**src/rtl/armleo_burst_arbiter.sv**
```systemverilog
// Round-robin arbiter that locks one requester onto a shared
// valid/ready stream until its last beat completes.
module armleo_burst_arbiter #(
  parameter  int NUM_MASTERS = 4,
  parameter  int DATA_WIDTH  = 32,
  localparam int IDX_W =
    (NUM_MASTERS > 1) ? $clog2(NUM_MASTERS) : 1
) (
  input  logic                             clk,
  input  logic                             rst_n,
  input  logic [NUM_MASTERS-1:0]           m_valid,
  output logic [NUM_MASTERS-1:0]           m_ready,
  input  logic [NUM_MASTERS*DATA_WIDTH-1:0] m_data,
  input  logic [NUM_MASTERS-1:0]           m_last,
  output logic                             s_valid,
  input  logic                             s_ready,
  output logic [DATA_WIDTH-1:0]            s_data,
  output logic                             s_last,
  output logic [IDX_W-1:0]                 s_id,
  output logic [NUM_MASTERS-1:0]           grant,
  output logic                             busy
);

  typedef enum logic {IDLE, LOCKED} state_e;

  state_e           state_q, state_d;
  logic [IDX_W-1:0] owner_q, owner_d;
  logic [IDX_W-1:0] prio_q, prio_d;

  logic [2*NUM_MASTERS-1:0] dbl;
  logic [NUM_MASTERS-1:0]   rot;
  logic                     win_vld;
  logic [IDX_W-1:0]         win_idx;
  logic [IDX_W-1:0]         nxt_prio;
  logic                     locked;
  logic [DATA_WIDTH-1:0]    slice [NUM_MASTERS];

  // Reset gates the outputs so no beat is acked in the reset cycle.
  assign locked   = (state_q == LOCKED) && rst_n;
  assign nxt_prio = IDX_W'((int'(owner_q) + 1) % NUM_MASTERS);

  always_comb begin
    dbl     = {m_valid, m_valid};
    rot     = NUM_MASTERS'(dbl >> prio_q);
    win_vld = 1'b0;
    win_idx = '0;
    for (int i = NUM_MASTERS - 1; i >= 0; i--) begin
      if (rot[i]) begin
        win_vld = 1'b1;
        win_idx = IDX_W'((int'(prio_q) + i) % NUM_MASTERS);
      end
    end
  end

  always_comb begin
    for (int k = 0; k < NUM_MASTERS; k++) begin
      slice[k] = m_data[k*DATA_WIDTH +: DATA_WIDTH];
    end
  end

  always_ff @(posedge clk) begin
    if (!rst_n) begin
      state_q <= IDLE;
      owner_q <= '0;
      prio_q  <= '0;
    end else begin
      state_q <= state_d;
      owner_q <= owner_d;
      prio_q  <= prio_d;
    end
  end

  always_comb begin
    state_d = state_q;
    owner_d = owner_q;
    prio_d  = prio_q;
    unique case (state_q)
      IDLE: begin
        if (win_vld) begin
          owner_d = win_idx;
          state_d = LOCKED;
        end
      end
      LOCKED: begin
        if (s_valid && s_ready && s_last) begin
          state_d = IDLE;
          prio_d  = nxt_prio;
        end
      end
    endcase
  end

  always_comb begin
    grant   = '0;
    m_ready = '0;
    busy    = 1'b0;
    s_id    = '0;
    s_valid = 1'b0;
    s_data  = '0;
    s_last  = 1'b0;
    if (locked) begin
      grant[owner_q]   = 1'b1;
      busy             = 1'b1;
      s_id             = owner_q;
      s_valid          = m_valid[owner_q];
      m_ready[owner_q] = s_ready;
      if (s_valid) begin
        s_data = slice[owner_q];
        s_last = m_last[owner_q];
      end
    end
  end

endmodule

```
**config.mk**
```make
export PLATFORM = ihp-sg13g2
export DESIGN_NAME = armleo_burst_arbiter
export DESIGN_NICKNAME = d
export VERILOG_FILES = /design/src/rtl/armleo_burst_arbiter.sv
export SDC_FILE = /design/constraint.sdc
export NUM_CORES = 1
export LEC_CHECK = 0
export BUFFER_PORTS_ARGS = -buffer_cell sg13g2_buf_2
export CAP_MARGIN = 20
export CORE_MARGIN = 20
export CORE_UTILIZATION = 37
export DETAILED_ROUTE_END_ITERATION = 8
export PLACE_DENSITY = 0.8
export RECOVER_POWER = 25
export SLEW_MARGIN = 20
export SYNTH_ARGS = -nofsm -noshare
export SYNTH_HDL_FRONTEND = slang
export SYNTH_SLANG_ARGS = --single-unit
```
**constraint.sdc**
```tcl
create_clock -name clk -period 1.5 [get_ports clk]
set_clock_uncertainty 0.2 [all_clocks]
set_input_delay 0.075 -clock clk [delete_from_list [all_inputs] [get_ports clk]]
set_output_delay 0.075 -clock clk [all_outputs]
set_load 0.01 [all_outputs]
```
==> results.cfg, run 1 <==
[run_status]
status = finished clean

[drt]
dr_wl_metal4_um = 182
vias = 1803
via_per_inst = 5.21
wl_metal2_mm = 5.37
drc = 0
ant_nets = 0
wire_per_inst_um = 31.4
drtIter0Drc = 84
wl_metal3_mm = 5.30
drtPass1Iterations = 4
routed_wl_mm = 10.8

[timing]
min_period_over_period_pct = 95.1
fin_setup_tns_ns = 0
hold_viol_final = 0
max_slew.worst_pin.slew_ns = 0.332
drv_fanout = 0
period_minus_slack_ns = 1.43
fmax_mhz = 701
slew_violations = 0
rsz0062_at_grt = true
setup-violations-final = 0
slew_headroom_pct = 86.7

[final_layout]
nNetsFinal = 486
mostFrequentLayoutCell = buf_2
area_growth_pct = 73.3
layout_common_cells = buf_2 (182), nor2b_1 (35), mux4_1 (33), buf_1 (21), nor2_1 (12)
final_area_um2 = 4310
fillers = 304
drive_gt1_share_pct = 55.5
antenna_cells = 0

[global_routing]
grt_pass1_vias = 1917
grt_max_degree = 9
gr-usage-all-layers_pct = 9.64
overflow = 0
grt_antenna_before_repair = 0
grt_pass1_wl_mm = 15.2

[floorplanning]
die_w_um = 122
taps = 0
fp-row-count = 20
initial_utilization_pct = 40.3
pin_count = 184
coreArea_um2 = 6170
die_h_um = 122
die-area_um2 = 14900

[clock_network]
cts_buffers = 3
clockRootBuffer = buf_4
clkSinkCount = 5
path_clk_slew_ns = 0.03
clockBufferDepth = 2
cts_tree = done
htreeDepth = 1
clock_latency_ns = 0.16

[power_and_ir_drop]
vdd_drop_max_mv = 0.851
comb_power_share_pct = 59.0
seqPwrFrac_pct = 26.0
switching_share_pct = 25.7
power.internal_uw = 558
p_clk_share_pct = 15.0
power_density_nw_per_um2 = 174
p_switching_uw = 193
p_leak_uw = 0.152

[setup_path]
critPathRequiredTime_ns = 1.22
cp_data_arrival_time_ns = 1.15
cp-end-kind = primary output
cp-start-kind = flip-flop
crit_fanout = 7
crit_type = reg2out

[yosys]
seq_area_frac_synth_pct = 9.85
ys_seq_elements = 5
synth_area_per_cell_um2 = 17.4
syn-instance-count = 143
synth_area_um2 = 2490
yosysWarnings = 1
ys.flop_type = dfrbpq_1
synth.distinct_cells = 26

[placed_design]
gp_congestion = 0.648
place.port_buffers = 183
place_area_um2 = 4190
dp_hpwl_mm = 9.85

[job]
cap_violations = 0

[hold_path]
min_path_type = in2reg
stage by stage:
step	std cells	power [µW]	hold WS, ns	util (%)	setup slack [ns]
5_1_grt	346	785	0.0653	69.9	-0.00265
2_1_floorplan	147	448	-0.0224	-	0.373
6_report	346	751	0.0398	69.9	0.0738
3_5_place_dp	336	630	0.0918	67.9	0.144
4_1_cts	342	749	0.0356	69.5	0.0157
3_3_place_gp	336	618	0.0968	67.9	0.168
final cells by class:
type                    instances  area [µm²]  share of cell area, %
inverters                       8        43.5                   1.01
flip-flops and latches          5         247                   5.72
clock inverters                 1        5.44                  0.126
clock buffers                   3        43.5                   1.01
repair buffers                208        1880                   43.6
multi-input cells             116        2060                   47.7
tie cells                       5        36.3                  0.842
power by group through the flow:
stage	Clock [µW]	Combinational [µW]	Sequential (µW)
2_1_floorplan	0	256	192
3_3_place_gp	0	423	195
3_5_place_dp	0	434	196
4_1_cts	114	440	194
5_1_grt	122	467	196
6_report	113	443	195
worst paths after layout:
path / from / end / slack (ns) / cells past startpoint
max: owner_q[1]$_SDFFE_PN0P_ / s_data[19] / 0.07 / 4
max reg2reg: prio_q[1]$_SDFFE_PN0P_ / owner_q[1]$_SDFFE_PN0P_ / 0.12 / 5
min: m_valid[1] / owner_q[0]$_SDFFE_PN0P_ / 0.04 / 4
min reg2reg: state_q$_SDFF_PN0_ / state_q$_SDFF_PN0_ / 0.15 / 2
critical path, stage by stage, from the launching register on:
cell      delay [ns]
dfrbpq_2        0.22
buf_1           0.30
mux4_1          0.31
nor2b_1         0.08
buf_2           0.08
Yosys cell counts (all sizes together), types with 3 or more instances:
| cell | instances | share of area [%] |
|---|---|---|
| nor2b | 35 | 13 |
| mux4 | 33 | 51 |
| buf | 13 | 5.6 |
| nor2 | 13 | 3.9 |
| inv | 8 | 1.8 |
| nand2 | 6 | 1.9 |
| dfrbpq | 5 | 9.8 |
| mux2 | 5 | 3.6 |
| nor3 | 5 | 1.8 |
| o21ai | 4 | 1.5 |
| nand3 | 3 | 1.1 |
metal layers:
metal | track usage [%] | part of all wire, %
Metal3 | 15.5 | 49
Metal2 | 24.0 | 49
Metal5 | 0 | 0
Metal4 | 0 | 1.7
what timing repair did:
action / CTS / global route
setup buffers: 0 / 4
pin swaps: 0 / 1
endpoints found under the hold margin: 3 / 0
resized for setup: 6 / 5
hold buffers: 2 / 0
endpoints found under the setup margin: 30 / 32
state kept, by name, summed over array words and instances (netlist names):
register  count
owner_q       2
prio_q        2
state_q       1
cells by family (layout without fill, tap and decap cells):
group,Yosys count,count (layout),share of synthesized area (%)
flops,5,5,9.85
buf+inv,21,220,7.37
mux,38,38,54.2
compound gates,11,11,4.67
xor+xnor,1,1,0.584
simple gates,66,66,23.0
other cells,1,5,0.292
No activity file was read; power rests on OpenSTA's default activity.
==> run 2, diff against run 1 <==
--- a/config.mk
+++ b/config.mk
@@ -7,10 +7,9 @@
 export LEC_CHECK = 0
 export BUFFER_PORTS_ARGS = -buffer_cell sg13g2_buf_2
 export CAP_MARGIN = 20
-export CORE_MARGIN = 20
-export CORE_UTILIZATION = 37
+export CORE_UTILIZATION = 30
 export DETAILED_ROUTE_END_ITERATION = 8
-export PLACE_DENSITY = 0.8
+export PLACE_DENSITY = 0.67
 export RECOVER_POWER = 25
 export SLEW_MARGIN = 20
 export SYNTH_ARGS = -nofsm -noshare
==> run 2 against run 1 <==
Effect of this change: register-to-register slack barely moved; first-iteration DRC count increased by 6.0%; cell count shrank 0.58%; non-clock buffer count fell by 2; via count shrank 2.5%; flip-flop and latch count unchanged; die area increased by 6.8%; clock-buffer cell count did not move; critical path depth up 1; critical path type unchanged; critical endpoint is now s_data[18]; largest cell class unchanged; largest power group unchanged; highest routed layer unchanged.
==> results.cfg, run 2 (synthesis gave the netlist of run 1 again) <==
[drt]
vias = 1758
ant_nets = 0
wl_metal2_mm = 4.79
drtPass1Iterations = 4
via_per_inst = 5.11
dr_wl_metal4_um = 54
drc = 0
wl_metal3_mm = 5.19
wire_per_inst_um = 29.2
drtIter0Drc = 89
routed_wl_mm = 10.0

[timing]
drv_fanout = 0
holdWs_ns = 0.0187
fin_setup_tns_ns = 0
slew_violations = 0
fmax_mhz = 694
setup-violations-final = 0
min_period_over_period_pct = 96.0
period_minus_slack_ns = 1.44
rsz0062_at_grt = false
max_slew.worst_pin.slew_ns = 0.250
slew_headroom_pct = 90.0
hold_viol_final = 0

[floorplanning]
pin_count = 184
die_h_um = 126
die-area_um2 = 15900
initial_utilization_pct = 31.5
die_w_um = 126
fp-row-count = 23
taps = 0
coreArea_um2 = 7890

[setup_path]
cp_data_arrival_time_ns = 1.16
path_cells = buf_4 > buf_4 > mux4_1 > nor2b_1 > buf_2
crit_fanout = 8
cp-startpoint = owner_q[1]$_SDFFE_PN0P_
critPathRequiredTime_ns = 1.22
crit_top_cell = buf_4
r2r_slack_ns = 0.12
slowest_delay_ns = 0.25
cp-end-kind = primary output
crit_slowest_cell = mux4_1
cp-start-kind = flip-flop
rr_endpoint = owner_q[1]$_SDFFE_PN0P_
r2r_cells = 5
r2r_start = prio_q[1]$_SDFFE_PN0P_
crit_path_end = s_data[18]
crit_type = reg2out

[clock_network]
path_clk_slew_ns = 0.03
cts_tree = done
clock_latency_ns = 0.16
clockBufferDepth = 2
clkSinkCount = 5
clockRootBuffer = buf_4
htreeDepth = 1
cts_buffers = 3

[global_routing]
grt_pass1_wl_mm = 14.3
grt_max_degree = 9
overflow = 0
grt_pass1_vias = 1966
gr-usage-all-layers_pct = 8.22
grt_antenna_before_repair = 0

[final_layout]
layout_common_cells = buf_2 (186), nor2b_1 (35), mux4_1 (33), buf_1 (15), nor2_1 (13)
mostFrequentLayoutCell = buf_2
nNetsFinal = 484
area_growth_pct = 72.8
drive_gt1_share_pct = 56.4
top_regs = owner_q (2), prio_q (2), state_q (1)
antenna_cells = 0

[placed_design]
place.port_buffers = 183
gp_congestion = 0.657
dp_hpwl_mm = 9.08

[power_and_ir_drop]
power_density_nw_per_um2 = 174
vdd_drop_max_mv = 2.75
p_leak_uw = 0.253

[hold_path]
hold_start = m_valid[1]
min_path_type = in2reg

[job]
cap_violations = 0

[run_status]
status = finished clean
-- run 2: cell count changes in the layout (fill, tap and decap cells not counted), sizes merged --
cell | previous run | this run
buf | 209 | 207
-- run 2: worst min path at each step --
stage,slack (ns),cells after the start,to
after floorplan,-0.02,2,owner_q[1]$_SDFFE_PN0P_
after global placement,0.09,3,owner_q[1]$_SDFFE_PN0P_
after detailed placement,0.09,3,owner_q[1]$_SDFFE_PN0P_
after CTS,0.02,4,owner_q[0]$_SDFFE_PN0P_
after global routing,0.04,4,owner_q[0]$_SDFFE_PN0P_
final,0.02,4,owner_q[0]$_SDFFE_PN0P_
-- run 2: final cells by class --
type                    count  area [µm²]
fillers                   476        3590
multi-input cells         116        2050
repair buffers            206        1870
flip-flops and latches      5         245
clock buffers               3        43.5
inverters                   8        43.5
tie cells                   5        36.3
clock inverters             1        5.44
-- run 2: metal layers --
metal,track usage [%],vias to the layer above,part of all wire (%)
Metal5,0,-,0
Metal4,0,0,0.54
Metal3,14.7,12,52
Metal2,18.6,770,48
Metal1,-,976,-
-- run 2: where the power goes --
part | internal, µW | switching [µW]
registers | 188 | 5.65
logic | 294 | 144
clock network | 74.8 | 39.1
-- run 2: through the flow --
stage	total power, µW	instance area (µm²)	setup slack [ns]	cells	utilization, %
final	746	4300	0.0601	344	54.5
after CTS	749	4290	0.00630	344	54.5
after global placement	619	4180	0.160	336	53.0
after floorplan	448	2520	0.373	147	-
after global routing	788	4300	0.00562	344	54.5
after detailed placement	628	4180	0.130	336	53.0
-- run 2: worst max-delay path: cells and delay by family (launching register included) --
kind | cells | cell delay (ns)
buffers and inverters | 3 | 0.44
muxes | 1 | 0.25
DFF | 1 | 0.24
and+or+nand+nor | 1 | 0.08
-- run 2: what timing repair did --
item	in CTS	in global routing
hold buffers	2	0
pin swaps	1	0
setup buffers	2	0
setup endpoints to repair	26	31
gates resized for setup	3	7
endpoints found under the hold margin	3	0
==> run 3, diff against run 2 <==
==> constraint.sdc (replaced) <==
create_clock -name clk -period 1.65 [get_ports clk]
set_clock_uncertainty 0.2 [all_clocks]
set_input_delay 0.0825 -clock clk [delete_from_list [all_inputs] [get_ports clk]]
set_output_delay 0.0825 -clock clk [all_outputs]
set_load 0.01 [all_outputs]
==> run 3 against run 2 <==
Effect of this change: global-route usage rose by 0.13 points; hold slack better by 0.0038 ns; register-to-register slack better by 0.18 ns; clock-buffer cell count did not move; critical path depth is the same; sequential power down 9%; combinational power decreased by 9.4%; flip-flop and latch count did not move; power is 9.4% lower; core utilization fell by 0.35 points; first-iteration DRC count down 7.9%; highest routed layer unchanged.
==> results.cfg, run 3 (synthesis gave the netlist of run 1 again) <==
[run_status]
status = finished clean

[power_and_ir_drop]
p_total_uw = 676
vdd_drop_max_mv = 0.761
p_leak_uw = 0.255
power_density_nw_per_um2 = 158

[setup_path]
crit_type = reg2out
cp-start-kind = flip-flop
cp-end-kind = primary output
worst_path_dominant_cell_family = buffers and inverters
cp_data_arrival_time_ns = 1.26
path_cells = buf_2 > buf_1 > mux4_1 > nor2b_1 > buf_2
critPathRequiredTime_ns = 1.37
timing.critical_path.buf_inv = 3
crit_fanout = 8
crit_top_cell = buf_2
slowest_delay_ns = 0.29
crit_slowest_cell = mux4_1

[clock_network]
clockRootBuffer = buf_4
cts_tree = done
clock_latency_ns = 0.16
clkSinkCount = 5
htreeDepth = 1
cts_buffers = 3
clockBufferDepth = 2
path_clk_slew_ns = 0.03

[timing]
period_minus_slack_ns = 1.55
fin_setup_tns_ns = 0
min_period_over_period_pct = 93.7
fmax_mhz = 647
slew_violations = 0
rsz0062_at_grt = false
max_slew.worst_pin.slew_ns = 0.286
hold_viol_final = 0
setup-violations-final = 0
drv_fanout = 0
slew_headroom_pct = 88.6

[final_layout]
drive_gt1_share_pct = 54.7
area_growth_pct = 71.7
nNetsFinal = 484
fillers = 470
seq_area_um2 = 245
mostFrequentLayoutCell = buf_2
top_regs = owner_q (2), prio_q (2), state_q (1)
antenna_cells = 0
multi_input_area_um2 = 2050
layout_common_cells = buf_2 (183), nor2b_1 (35), mux4_1 (33), buf_1 (21), nor2_1 (13)

[drt]
drtIter0Drc = 82
top_layer = Metal4
vias = 1741
via_per_inst = 5.06
wire_per_inst_um = 29.6
drtPass1Iterations = 4
wl_metal2_mm = 4.74
dr_wl_metal4_um = 141
ant_nets = 0
drc = 0
routed_wl_mm = 10.2
wl_metal3_mm = 5.31

[floorplanning]
die_w_um = 126
pin_count = 184
die_h_um = 126
initial_utilization_pct = 31.5
die-area_um2 = 15900
taps = 0
fp-row-count = 23
coreArea_um2 = 7890

[global_routing]
grt_antenna_before_repair = 0
overflow = 0
grt_max_degree = 9
grt_pass1_vias = 1998
grt_pass1_wl_mm = 14.5
gr-usage-all-layers_pct = 8.35

[hold_path]
min_path_type = in2reg

[placed_design]
place.port_buffers = 183
gp_congestion = 0.662
dp_hpwl_mm = 9.27

[job]
cap_violations = 0
## run 3: cell types whose count changed in the layout (fill, tap and decap cells not counted)
cell,delta
buf_1,+6
buf_2,-3
buf_4,-3
## run 3: area by class of cell
type | count | share of cell area, %
inverters | 8 | 1.02
repair buffers | 206 | 43.2
clock buffers | 3 | 1.02
tie cells | 5 | 0.850
multi-input cells | 116 | 48.0
flip-flops and latches | 5 | 5.73
clock inverters | 1 | 0.127
## run 3: what timing repair did
action / in CTS / in global routing
setup buffers: 0 / 0
setup endpoints to repair: 0 / 12
gates resized for setup: 0 / 2
hold endpoints to repair: 3 / 0
hold buffers: 2 / 0
## run 3: where the power goes
part / internal [µW] / switching [µW]
Sequential: 171 / 4.48
Combinational: 265 / 132
Clock: 68.0 / 35.3
## run 3: layer usage
layer,global-route usage [%],vias up
Metal4,0,0
Metal1,-,975
Metal5,0,-
Metal2,18.4,743
Metal3,15.3,23
## run 3: worst paths after layout
check                                             start                      end  slack, ns  depth (start not counted)
worst min-delay path                         m_valid[1]  owner_q[0]$_SDFFE_PN0P_       0.02                          4
worst min register to register       state_q$_SDFF_PN0_       state_q$_SDFF_PN0_       0.15                          2
worst max-delay path            owner_q[1]$_SDFFE_PN0P_               s_data[26]       0.10                          5
worst max register to register   prio_q[1]$_SDFFE_PN0P_  owner_q[1]$_SDFFE_PN0P_       0.30                          5
## run 3: through the flow
step / instance area [µm²] / hold slack [ns] / setup slack [ns] / utilization (%) / std cells
after floorplan: 2520 / -0.0149 / 0.516 / - / 147
after global placement: 4190 / 0.106 / 0.279 / 53.2 / 338
after detailed placement: 4190 / 0.105 / 0.238 / 53.2 / 338
after CTS: 4280 / 0.0209 / 0.0620 / 54.2 / 344
after global routing: 4270 / 0.0537 / 0.0240 / 54.2 / 344
final: 4270 / 0.0225 / 0.104 / 54.2 / 344
## run 3: worst min-delay path, cell delays in order
cell and delay, ns:
buf_2 0.08, a21o_1 0.08, nand3_1 0.04, a21oi_1 0.05
